$ cat src/rtl/bnn_xnor_popcount.sv
// Binary-neuron front end: serially XNORs activation/weight bit pairs and accumulates
// the match popcount. Each completed evaluation presents its result with a load/done pulse.
module bnn_xnor_popcount #(
  parameter int N_INPUTS  = 32,
  parameter int THRESHOLD = 16
) (
  input  logic       clk,
  input  logic       reset,
  input  logic       start,
  input  logic       act_bit,
  input  logic       wt_bit,
  input  logic       bit_valid,
  output logic       busy,
  output logic       load,
  output logic [5:0] data,
  output logic       act_out,
  output logic       done
);

  typedef enum logic [1:0] {
    IDLE  = 2'd0,
    ACCUM = 2'd1,
    DONE  = 2'd2
  } state_t;

  localparam logic [5:0] LAST_IDX = 6'(N_INPUTS - 1);
  localparam logic [5:0] THRESH   = 6'(THRESHOLD);

  state_t     state_r;
  state_t     next_state_s;
  logic [5:0] acc_r;
  logic [5:0] idx_r;
  logic [5:0] acc_next_s;
  logic [5:0] idx_next_s;
  logic       match_s;

  logic       busy_r;
  logic       load_r;
  logic [5:0] data_r;
  logic       act_out_r;
  logic       busy_next_s;
  logic       load_next_s;
  logic [5:0] data_next_s;
  logic       act_out_next_s;

  assign match_s = ~(act_bit ^ wt_bit);

  // State register
  always_ff @(posedge clk or posedge reset) begin
    if (reset) begin
      state_r <= IDLE;
    end else begin
      state_r <= next_state_s;
    end
  end

  // Next-state logic; start outside IDLE is deliberately ignored
  always_comb begin
    next_state_s = state_r;
    case (state_r)
      IDLE: begin
        if (start) begin
          next_state_s = ACCUM;
        end else begin
          next_state_s = IDLE;
        end
      end
      ACCUM: begin
        if (bit_valid && (idx_r == LAST_IDX)) begin
          next_state_s = DONE;
        end else begin
          next_state_s = ACCUM;
        end
      end
      DONE:    next_state_s = IDLE;
      default: next_state_s = IDLE;
    endcase
  end

  // Accumulator / pair index next values
  always_comb begin
    acc_next_s = acc_r;
    idx_next_s = idx_r;
    case (state_r)
      IDLE: begin
        if (start) begin
          acc_next_s = 6'd0;
          idx_next_s = 6'd0;
        end else begin
          acc_next_s = acc_r;
          idx_next_s = idx_r;
        end
      end
      ACCUM: begin
        if (bit_valid) begin
          acc_next_s = acc_r + {5'd0, match_s};
          idx_next_s = idx_r + 6'd1;
        end else begin
          acc_next_s = acc_r;
          idx_next_s = idx_r;
        end
      end
      default: begin
        acc_next_s = acc_r;
        idx_next_s = idx_r;
      end
    endcase
  end

  // Accumulator / pair index registers
  always_ff @(posedge clk or posedge reset) begin
    if (reset) begin
      acc_r <= 6'd0;
      idx_r <= 6'd0;
    end else begin
      acc_r <= acc_next_s;
      idx_r <= idx_next_s;
    end
  end

  // Output decode from the next state so every output is a plain flop during that state
  always_comb begin
    busy_next_s    = 1'b0;
    load_next_s    = 1'b0;
    data_next_s    = data_r;
    act_out_next_s = act_out_r;
    case (next_state_s)
      IDLE: begin
        busy_next_s = 1'b0;
        load_next_s = 1'b0;
      end
      ACCUM: begin
        busy_next_s = 1'b1;
        load_next_s = 1'b0;
      end
      DONE: begin
        busy_next_s    = 1'b1;
        load_next_s    = 1'b1;
        data_next_s    = acc_next_s;
        act_out_next_s = (acc_next_s >= THRESH);
      end
      default: begin
        busy_next_s = 1'b0;
        load_next_s = 1'b0;
      end
    endcase
  end

  // Output registers
  always_ff @(posedge clk or posedge reset) begin
    if (reset) begin
      busy_r    <= 1'b0;
      load_r    <= 1'b0;
      data_r    <= 6'd0;
      act_out_r <= 1'b0;
    end else begin
      busy_r    <= busy_next_s;
      load_r    <= load_next_s;
      data_r    <= data_next_s;
      act_out_r <= act_out_next_s;
    end
  end

  assign busy    = busy_r;
  assign load    = load_r;
  assign done    = load_r;
  assign data    = data_r;
  assign act_out = act_out_r;

endmodule

$ cat config.mk
export PLATFORM = asap7
export DESIGN_NAME = bnn_xnor_popcount
export DESIGN_NICKNAME = d
export VERILOG_FILES = /design/src/rtl/bnn_xnor_popcount.sv
export SDC_FILE = /design/constraint.sdc
export NUM_CORES = 1
export LEC_CHECK = 0
export ABC_AREA = 1
export CORE_ASPECT_RATIO = 1.25
export CORE_MARGIN = 0.5
export CORE_UTILIZATION = 35
export CORNER = BC
export CTS_CLUSTER_SIZE = 28
export DETAILED_ROUTE_END_ITERATION = 12
export DONT_BUFFER_PORTS = 1
export GPL_ROUTABILITY_DRIVEN = 1
export HOLD_SLACK_MARGIN = 15.0
export SLEW_MARGIN = 30
export SYNTH_ARGS = -nofsm -noshare
export SYNTH_HDL_FRONTEND = slang
export SYNTH_SLANG_ARGS = --single-unit
$ cat constraint.sdc
# times in ps, capacitances in fF
create_clock -name clk -period 190 [get_ports clk]
set_input_delay 19 -clock clk [delete_from_list [all_inputs] [get_ports clk]]
set_output_delay 19 -clock clk [all_outputs]
set_load 3 [all_outputs]
==> results.ini, run 1 <==
[synthesis]
ys_seq_elements = 22
ys_async_sr_fraction = 1.000
synth_top_area_share = 0.4767
synth_area_leaders = DFFASRHQNx1, NAND2x1, INVx1
yosysMostFrequentCell = INVx1
synth_cells = 119
syn_area_um2 = 17.50
synth_top_area_cell = DFFASRHQNx1
synth_commonest_cells = INVx1, DFFASRHQNx1, NAND2x1, OAI21x1
ys_types = 26
synth_seq_area_share = 0.4767
syn_area_per_cell_um2 = 0.1470
synth_ff_type = DFFASRHQNx1
yosys_warnings = 1

[critical_path]
cp.required_ps = 213
end_kind = flip-flop
timing.critical_path.to = data[2]$_DFFE_PP0P_
crit_type = flip-flop to flip-flop
critPathMaxStageDelay_ps = 53
worst-path-buf-inv = 0
r2r_slack_ps = 7
crit_top_cell = NOR2x2
worstReg2RegStart = idx_r[1]$_DFFE_PP0P_
cp.arrival_ps = 206
critPathLaunchType = flip-flop
slowest_stage = DFFASRHQNx1
r2r_cells = 6
crit_path_start = idx_r[1]$_DFFE_PP0P_
worstPathCellList = NOR2x2 -> AND2x4 -> NAND3x2 -> NOR2x2 -> NAND2x2 -> OA21x2
crit_family = simple AND/OR/NAND/NOR gates
reg2reg_to = data[2]$_DFFE_PP0P_
worst-path-max-fanout = 10
path_depth = 6

[min_path]
hp-class = input pin to async pin

[grt]
grt_remaining_overflow = 0
grt_pass1_vias = 1017
track_usage = 0.05366
grt_max_degree = 23
grt_pass1_wl_um = 425

[layout]
multiInputGateArea_um2 = 7.480
areaGrowthSynthToFinish_pct = 22.92
num_antenna_cells = 0
final_nets = 165
layout-drive-gt1-share = 0.2911
finalNonFillerCells = 216
utilization = 0.4385
ff_latch_area_um2 = 8.340
fillers = 270

[timing]
tightest_slew_ps = 74.28
fin_setup_tns_ps = 0
slew_headroom = 0.7679
final_max_slew_viol_count = 0
skew_ps = 3.823
rsz0062_at_grt = false
fin_hold_ws_ps = 16.22
setup_viol = 0
fin_crit_ps = 183.1
final_hold_viol_count = 0
fmax_mhz = 5462
fin_crit_sh = 0.9637

[die]
initial_core_util = 0.3567
chipHeight_um = 8.904
core_um2 = 49.05
dieWidth_um = 7.323
pin_count = 16
dieArea_um2 = 65.20
placementRows = 29

[cts]
htreeDepth = 1
clock_latency_ps = 36
cts_buffers = 3
cts.clk_slew.worst_paths_ps = 30
cts_sinks = 22
tritoncts = done
ctsResizeCount = 0
clk_path_buf_depth = 2
cts_setup_buffers = 0
root_buffer = BUFx2

[routing]
drt-initial-drc-count = 4
finalWirelength_um = 248
wl_m2_um = 97
via_count = 1030
wl_per_cell_um = 1.148
dr_wl_m4_um = 15
ant_nets = 0
dr.pass1.iters = 2
drcViolationCount = 0
wl_m3_um = 127
via_per_inst = 4.769

[placement]
port_buffers = 0
dp_cells = 203
gp_congestion = 0.4810
hpwlAfterDp_um = 194.3

[power_and_ir_drop]
finalPower_uw = 802.1
power_density_nw_per_um2 = 37300
vdd_ir_drop_max_uv = 4288
p_leak_uw = 0.01023

[status]
status = complete, no violations

[flow_run]
max-cap-violations = 0

repair_timing:
action / in CTS / in global routing
hold buffers: 9 / 0
endpoints found under the setup margin: 0 / 0
hold endpoints to repair: 28 / 0
tightest hold or removal path, delay by kind of cell:
| family | cells | cell delay, ps |
|---|---|---|
| buffers and inverters | 4 | 61 |
kinds of logic (layout without fill, tap and decap cells):
| family | after synthesis | count (layout) | share of synthesized area |
|---|---|---|---|
| xor gates and xnor gates | 1 | 1 | 0.009167 |
| and+or+nand+nor | 40 | 40 | 0.2708 |
| AOI/OAI and AO/OA | 24 | 24 | 0.1475 |
| buffers and inverters | 31 | 49 | 0.09333 |
| DFF | 22 | 22 | 0.4767 |
| other | 1 | 22 | 0.002500 |
registers in the layout (all words and copies together), names as in the netlist:
| register | count |
|---|---|
| acc_r | 6 |
| act_out | 1 |
| busy | 1 |
| data | 6 |
| done | 1 |
| idx_r | 6 |
| state_r | 1 |
worst min path at each step:
stage,start,endpoint,depth (start not counted)
6_report,reset,data[2]$_DFFE_PP0P_,4
3_3_place_gp,bit_valid,idx_r[0]$_DFFE_PP0P_,2
2_1_floorplan,bit_valid,idx_r[0]$_DFFE_PP0P_,2
3_5_place_dp,bit_valid,idx_r[0]$_DFFE_PP0P_,2
4_1_cts,reset,acc_r[0]$_DFF_PP0_,4
5_1_grt,reset,acc_r[5]$_DFF_PP0_,4
layout by cell type (no fill, tap or decap), types with 2 or more instances in the layout:
cell type and instances:
AND2x2 4, TIEHIx1 22, INVx2 3, DFFASRHQNx1 22
INVx1 24, NAND2x1 13, INVx3 2, NAND3x2 3
OA21x2 4, AND3x1 4, AOI21x1 6, BUFx2 12
AO21x1 5, BUFx3 6, NOR2x2 6, OAI21x1 8
NOR2x1 4
area by class of cell:
cell class	instances	area share
clock buffers	3	0.01017
clock inverters	1	0.003390
inverters	30	0.07254
multi-input cells	65	0.3478
flip-flops and latches	22	0.3878
well taps	58	0.07864
tie cells	22	0.04475
repair buffers	15	0.05492
power breakdown:
part	leakage, µW	internal [µW]	switching (µW)
combinational	0.00751	157	235
clock	0.000179	24.6	56.4
sequential	0.00255	271	57.3
total	0.0102	453	349
per-stage QoR:
stage / cell area (µm²) / setup WS [ps]
6_report: 21.51 / 6.903
2_1_floorplan: 18.41 / 4.574
3_5_place_dp: 20.56 / 10.11
4_1_cts: 21.51 / 8.049
3_3_place_gp: 20.56 / 12.45
5_1_grt: 21.51 / 0.5238
routing by layer:
metal	share of wire	GRT usage	vias to the layer above
M2	0.39	0.1145	565
M3	0.51	0.1102	38
M7	0	0	-
M1	-	-	413
M5	0.028	0.02037	0
M6	0	0	0
M4	0.060	0.01670	14
Power figures use the tool's default switching activity.
==> run 2, diff against run 1 <==
==> constraint.sdc (replaced) <==
# times in ps, capacitances in fF
create_clock -name clk -period 185 [get_ports clk]
set_input_delay 18.5 -clock clk [delete_from_list [all_inputs] [get_ports clk]]
set_output_delay 18.5 -clock clk [all_outputs]
set_load 3 [all_outputs]
==> run 2 against run 1 <==
Largest cell class unchanged. Routed wire length up 12%. Combinational power up 8.9%. Via count up 5.7%. Highest routed layer unchanged.
==> results.ini, run 2 (synthesis gave the netlist of run 1 again) <==
[status]
status = complete, no violations  ; unchanged

[routing]
via_per_inst = 4.905  ; was 4.769
ant_nets = 0  ; unchanged
via_count = 1089  ; was 1030
wl_per_cell_um = 1.248  ; was 1.148 µm
drt-initial-drc-count = 8  ; was 4
drcViolationCount = 0  ; unchanged
finalWirelength_um = 277  ; was 248 µm
dr.pass1.iters = 2  ; unchanged

[die]
pin_count = 16  ; unchanged
initial_core_util = 0.3567  ; unchanged
chipHeight_um = 8.904  ; unchanged
dieArea_um2 = 65.20  ; unchanged
dieWidth_um = 7.323  ; unchanged
placementRows = 29  ; unchanged
core_um2 = 49.05  ; unchanged

[critical_path]
slowest_stage = DFFASRHQNx1  ; unchanged
critPathMaxStageDelay_ps = 55  ; was 53 ps
worstReg2RegStart = done$_DFF_PP0_  ; was idx_r[1]$_DFFE_PP0P_
worst-path-max-fanout = 4  ; was 10
reg2reg_to = data[0]$_DFFE_PP0P_  ; was data[2]$_DFFE_PP0P_
path_depth = 7  ; was 6
r2r_cells = 7  ; was 6
crit_family = flip-flops  ; was simple AND/OR/NAND/NOR gates
crit_type = flip-flop to flip-flop  ; unchanged
worstPathCellList = NAND3x2 -> NOR2x2 -> BUFx3 -> AOI21x1 -> OAI21x1 -> NOR2x1 -> AO21x1  ; was NOR2x2 -> AND2x4 -> NAND3x2 -> NOR2x2 -> NAND2x2 -> OA21x2
end_kind = flip-flop  ; unchanged
critPathLaunchType = flip-flop  ; unchanged
cp.arrival_ps = 200  ; was 206 ps
worst-path-buf-inv = 1  ; was 0
cp.required_ps = 208  ; was 213 ps
r2r_slack_ps = 9  ; was 7 ps

[timing]
skew_ps = 2.948  ; was 3.823 ps
final_hold_viol_count = 0  ; unchanged
fin_setup_tns_ps = 0  ; unchanged
fin_crit_sh = 0.9529  ; was 0.9637
slew_headroom = 0.8377  ; was 0.7679
fmax_mhz = 5673  ; was 5462 MHz
rsz0062_at_grt = false  ; unchanged
setup_viol = 0  ; unchanged
final_max_slew_viol_count = 0  ; unchanged
fin_crit_ps = 176.3  ; was 183.1 ps
tightest_slew_ps = 51.93  ; was 74.28 ps
final.setup.worst_slack_ps = 8.717  ; was 6.903 ps

[layout]
layout_commonest_cell = INVx1  ; unchanged
fillers = 269  ; was 270
fin_area_um2 = 22.23  ; was 21.51 µm²
final_nets = 171  ; was 165
num_antenna_cells = 0  ; unchanged
areaGrowthSynthToFinish_pct = 27.08  ; was 22.92%
layout-drive-gt1-share = 0.3171  ; was 0.2911
final_cell_mix = INVx1, DFFASRHQNx1, TIEHIx1  ; unchanged
finalNonFillerCells = 222  ; was 216

[power_and_ir_drop]
power.share.sequential = 0.386  ; was 0.410
switching_share = 0.4274  ; was 0.4353
finalPower_uw = 865.1  ; was 802.1 µW
p_leak_uw = 0.01092  ; was 0.01023 µW
p_sw_uw = 369.7  ; was 349.1 µW
power_density_nw_per_um2 = 38910  ; was 37300 nW/µm²
vdd_ir_drop_max_uv = 5448  ; was 4288 µV
clkPwrFrac = 0.119  ; was 0.101
power.internal_uw = 495.4  ; was 452.9 µW
p_comb_frac = 0.494  ; was 0.489

[grt]
grt_remaining_overflow = 0  ; unchanged
grt_pass1_wl_um = 465  ; was 425 µm
m2_usage = 0.1244  ; was 0.1145
gr-usage-m4 = 0.01403  ; was 0.01670
track_usage = 0.05862  ; was 0.05366
grt_pass1_vias = 1088  ; was 1017
grt_max_degree = 17  ; was 23
use_m3 = 0.1212  ; was 0.1102
gr-max-usage-layer = M2  ; unchanged

[placement]
hpwlAfterDp_um = 201.4  ; was 194.3 µm
dp_cells = 205  ; was 203
port_buffers = 0  ; unchanged
place_area_um2 = 20.86  ; was 20.56 µm²
gp_congestion = 0.4808  ; was 0.4810
pre_cts_ws_ps = 9.324  ; was 10.11 ps

[cts]
cts_buffers = 3  ; unchanged
tritoncts = done  ; unchanged
cts.clk_slew.worst_paths_ps = 29  ; was 30 ps
clock_latency_ps = 36  ; about the same
htreeDepth = 1  ; unchanged
cts_sinks = 22  ; unchanged
clk_path_buf_depth = 2  ; unchanged
ctsResizeCount = 0  ; unchanged
root_buffer = BUFx2  ; unchanged

[flow_run]
max-cap-violations = 0  ; unchanged

[min_path]
hp-class = input pin to async pin  ; unchanged

==> run 2: changes by cell type in the layout (fill, tap and decap cells not counted), sizes merged <==
cell   delta
INV       -1
NAND2     +1
BUF       +6
==> run 2: routing by layer <==
metal	vias up	wire (µm)
M4	12	15
M6	0	0
M3	40	145
M5	0	10
M1	425	-
M7	-	0
M2	612	105
==> run 2: power groups by stage <==
stage                     clock (µW)  sequential (µW)  combinational (µW)
after global placement             0              340                 415
after detailed placement           0              341                 417
final                            103              334                 428
after CTS                        105              335                 428
after floorplan                    0              341                 357
after global routing             110              339                 450
==> run 2: worst max-delay path by stage <==
stage | from | to
final | done$_DFF_PP0_ | data[0]$_DFFE_PP0P_
after global routing | done$_DFF_PP0_ | idx_r[3]$_DFFE_PP0P_
after CTS | idx_r[0]$_DFFE_PP0P_ | data[2]$_DFFE_PP0P_
after detailed placement | idx_r[0]$_DFFE_PP0P_ | data[2]$_DFFE_PP0P_
after global placement | done$_DFF_PP0_ | act_out$_DFFE_PP0P_
after floorplan | done$_DFF_PP0_ | data[5]$_DFFE_PP0P_
==> run 2: tightest hold or removal path: stages <==
cell	delay, ps
BUFx2	10
BUFx2	12
BUFx2	12
INVx1	6
BUFx2	19
==> run 2: timing repair <==
item | 4_1_cts | 5_1_grt
hold buffers | 11 | 0
setup endpoints to repair | 0 | 1
endpoints found under the hold margin | 28 | 0
setup buffers | 0 | 1
==> run 2: area by class of cell <==
type	instances	area, µm²	share of cell area
Tap cell	58	1.691	0.07607
Tie cell	22	0.9623	0.04328
Multi-Input combinational cell	66	7.698	0.3462
Sequential cell	22	8.340	0.3751
Clock buffer	4	0.3937	0.01770
Inverter	30	1.560	0.07016
Timing Repair Buffer	20	1.589	0.07148
==> run 2: metrics by stage <==
| step | hold slack, ps | util |
|---|---|---|
| global placement | 29.42 | 0.4254 |
| global route | 18.41 | 0.4533 |
| detailed placement | 29.55 | 0.4254 |
| finish | 16.96 | 0.4533 |
| CTS | 17.38 | 0.4498 |
| floorplan | 27.23 | - |
==> run 3, diff against run 2 <==
--- a/config.mk
+++ b/config.mk
@@ -8,7 +8,7 @@
 export ABC_AREA = 1
 export CORE_ASPECT_RATIO = 1.25
 export CORE_MARGIN = 0.5
-export CORE_UTILIZATION = 35
+export CORE_UTILIZATION = 45
 export CORNER = BC
 export CTS_CLUSTER_SIZE = 28
 export DETAILED_ROUTE_END_ITERATION = 12
==> constraint.sdc (replaced) <==
# times in ps, capacitances in fF
create_clock -name clk -period 206 [get_ports clk]
set_input_delay 20.6 -clock clk [delete_from_list [all_inputs] [get_ports clk]]
set_output_delay 20.6 -clock clk [all_outputs]
set_load 3 [all_outputs]
==> run 3 against run 2 <==
Via count down 6.5%. Largest power group unchanged. Total power down 17%. First-iteration DRC count down 88%. Largest cell class unchanged. Design area down 7.9%. Register-to-register slack better by 4 ps. Maximum frequency down 9.0%. Critical path depth unchanged. Utilization up 9.8 points. Clock skew down 0.14 ps. Highest routed layer unchanged. Clock power down 36%. Die area down 20%. Setup slack better by 3.7 ps.
==> results.ini, run 3 (synthesis gave the netlist of run 1 again) <==
[status]
status = complete, no violations  ; unchanged

[cts]
cts_buffers = 3  ; unchanged
cts_sinks = 22  ; unchanged
cts_setup_buffers = 0  ; unchanged
cts_hold_buf = 4  ; was 11
ctsResizeCount = 0  ; unchanged
cts.clk_slew.worst_paths_ps = 25  ; was 29 ps
clk_path_buf_depth = 2  ; unchanged
tritoncts = done  ; unchanged
htreeDepth = 1  ; unchanged
clock_latency_ps = 35  ; was 36 ps
root_buffer = BUFx2  ; unchanged

[timing]
skew_ps = 2.808  ; was 2.948 ps
fin_crit_sh = 0.9400  ; was 0.9529
fin_setup_tns_ps = 0  ; unchanged
final_hold_viol_count = 0  ; unchanged
final_max_slew_viol_count = 0  ; unchanged
setup_viol = 0  ; unchanged
tightest_slew_ps = 135.5  ; was 51.93 ps
rsz0062_at_grt = false  ; unchanged
slew_headroom = 0.5765  ; was 0.8377
fin_crit_ps = 193.6  ; was 176.3 ps
fmax_mhz = 5164  ; was 5673 MHz

[die]
core_um2 = 37.18  ; was 49.05 µm²
pin_count = 16  ; unchanged
initial_core_util = 0.4706  ; was 0.3567
dieWidth_um = 6.577  ; was 7.323 µm
chipHeight_um = 7.971  ; was 8.904 µm
dieArea_um2 = 52.43  ; was 65.20 µm²
placementRows = 25  ; was 29

[placement]
port_buffers = 0  ; unchanged
dp_cells = 191  ; was 205
gp_congestion = 0.4866  ; was 0.4808
hpwlAfterDp_um = 196.7  ; was 201.4 µm

[layout]
layout_commonest_cell = INVx1  ; unchanged
layout-drive-gt1-share = 0.2432  ; was 0.3171
final_cell_mix = INVx1, DFFASRHQNx1, TIEHIx1  ; unchanged
multiInputGateArea_um2 = 7.480  ; was 7.698 µm²
num_antenna_cells = 0  ; unchanged
finalNonFillerCells = 198  ; was 222
final_nets = 156  ; was 171
areaGrowthSynthToFinish_pct = 17.08  ; was 27.08%
ff_latch_area_um2 = 8.340  ; unchanged
fillers = 231  ; was 269

[power_and_ir_drop]
vdd_ir_drop_max_uv = 11060  ; was 5448 µV
p_sw_uw = 314.5  ; was 369.7 µW
power.internal_uw = 405.9  ; was 495.4 µW
power.share.sequential = 0.420  ; was 0.386
p_comb_frac = 0.488  ; was 0.494
p_leak_uw = 0.009582  ; was 0.01092 µW
switching_share = 0.4365  ; was 0.4274
clkPwrFrac = 0.092  ; was 0.119
power_density_nw_per_um2 = 35170  ; was 38910 nW/µm²

[critical_path]
cp.arrival_ps = 217  ; was 200 ps
critPathLaunchType = flip-flop  ; unchanged
worst-path-max-fanout = 5  ; was 4
cp.required_ps = 230  ; was 208 ps
crit_type = flip-flop to flip-flop  ; unchanged
end_kind = flip-flop  ; unchanged

[routing]
wl_per_cell_um = 1.237  ; was 1.248 µm
finalWirelength_um = 245  ; was 277 µm
drcViolationCount = 0  ; unchanged
drt-initial-drc-count = 1  ; was 8
ant_nets = 0  ; unchanged
dr.pass1.iters = 2  ; unchanged
via_count = 1018  ; was 1089
via_per_inst = 5.141  ; was 4.905

[grt]
grt_remaining_overflow = 0  ; unchanged
track_usage = 0.06782  ; was 0.05862
grt_pass1_wl_um = 438  ; was 465 µm
grt_max_degree = 23  ; was 17
grt_pass1_vias = 1043  ; was 1088

[flow_run]
max-cap-violations = 0  ; unchanged

[min_path]
hp-class = input pin to flip-flop  ; was input pin to async pin

==> run 3: cell count changes in the layout (fill, tap and decap cells not counted), sizes merged <==
cell,previous run,this run
BUF,24,9
NAND2,15,14
==> run 3: metrics by stage <==
step	power, µW	hold slack [ps]	instance area (µm²)	worst slack (ps)	utilization
finish	720.4	15.42	20.48	12.37	0.5510
global route	748.5	16.29	20.48	4.642	0.5510
CTS	726.7	15.29	20.48	11.59	0.5510
detailed placement	658.6	32.60	19.97	11.93	0.5373
global placement	655.1	32.33	19.97	15.37	0.5373
floorplan	622.1	30.82	18.41	20.57	-
==> run 3: power groups by stage <==
stage / registers, µW / logic, µW / clock network, µW
2_1_floorplan: 306 / 316 / 0
3_3_place_gp: 308 / 347 / 0
3_5_place_dp: 309 / 349 / 0
4_1_cts: 303 / 355 / 68.0
5_1_grt: 307 / 370 / 71.5
6_report: 303 / 352 / 66.1
==> run 3: worst paths after layout <==
check                                        to                start  depth (start not counted)  slack, ps
max                         data[5]$_DFFE_PP0P_       done$_DFF_PP0_                          7         12
min                        state_r[0]$_DFF_PP0_                start                          4         15
max reg2reg                 data[5]$_DFFE_PP0P_       done$_DFF_PP0_                          7         12
min reg2reg                 data[4]$_DFFE_PP0P_  data[4]$_DFFE_PP0P_                          1         39
max in group asynchronous    acc_r[0]$_DFF_PP0_                reset                          2        168
min in group asynchronous  idx_r[5]$_DFFE_PP0P_                reset                          2         17
==> run 3: cell type report <==
cell class / count / area share
clock buffers: 3 / 0.01068
inverters: 30 / 0.07616
tie cells: 22 / 0.04698
well taps: 50 / 0.07117
repair buffers: 6 / 0.02278
flip-flops and latches: 22 / 0.4071
multi-input cells: 65 / 0.3651
==> run 3: critical path, stage by stage, from the launching register on <==
cell and delay, ps:
DFFASRHQNx1 63, NAND3x2 26, NOR2x2 17, NAND3x1 22
NOR2x2 15, NAND2x1 19, NAND3x2 10, NAND2x1 9
==> run 3: per-layer routing <==
metal  wire, µm  up-vias  share of wire  global-route usage
M7            0        -              0                   0
M6            0        0              0                   0
M5            9        0          0.037             0.02464
M4           11       13          0.045             0.01633
M3          136       35           0.56              0.1478
M2           88      576           0.36              0.1393
M1            -      394              -                   -
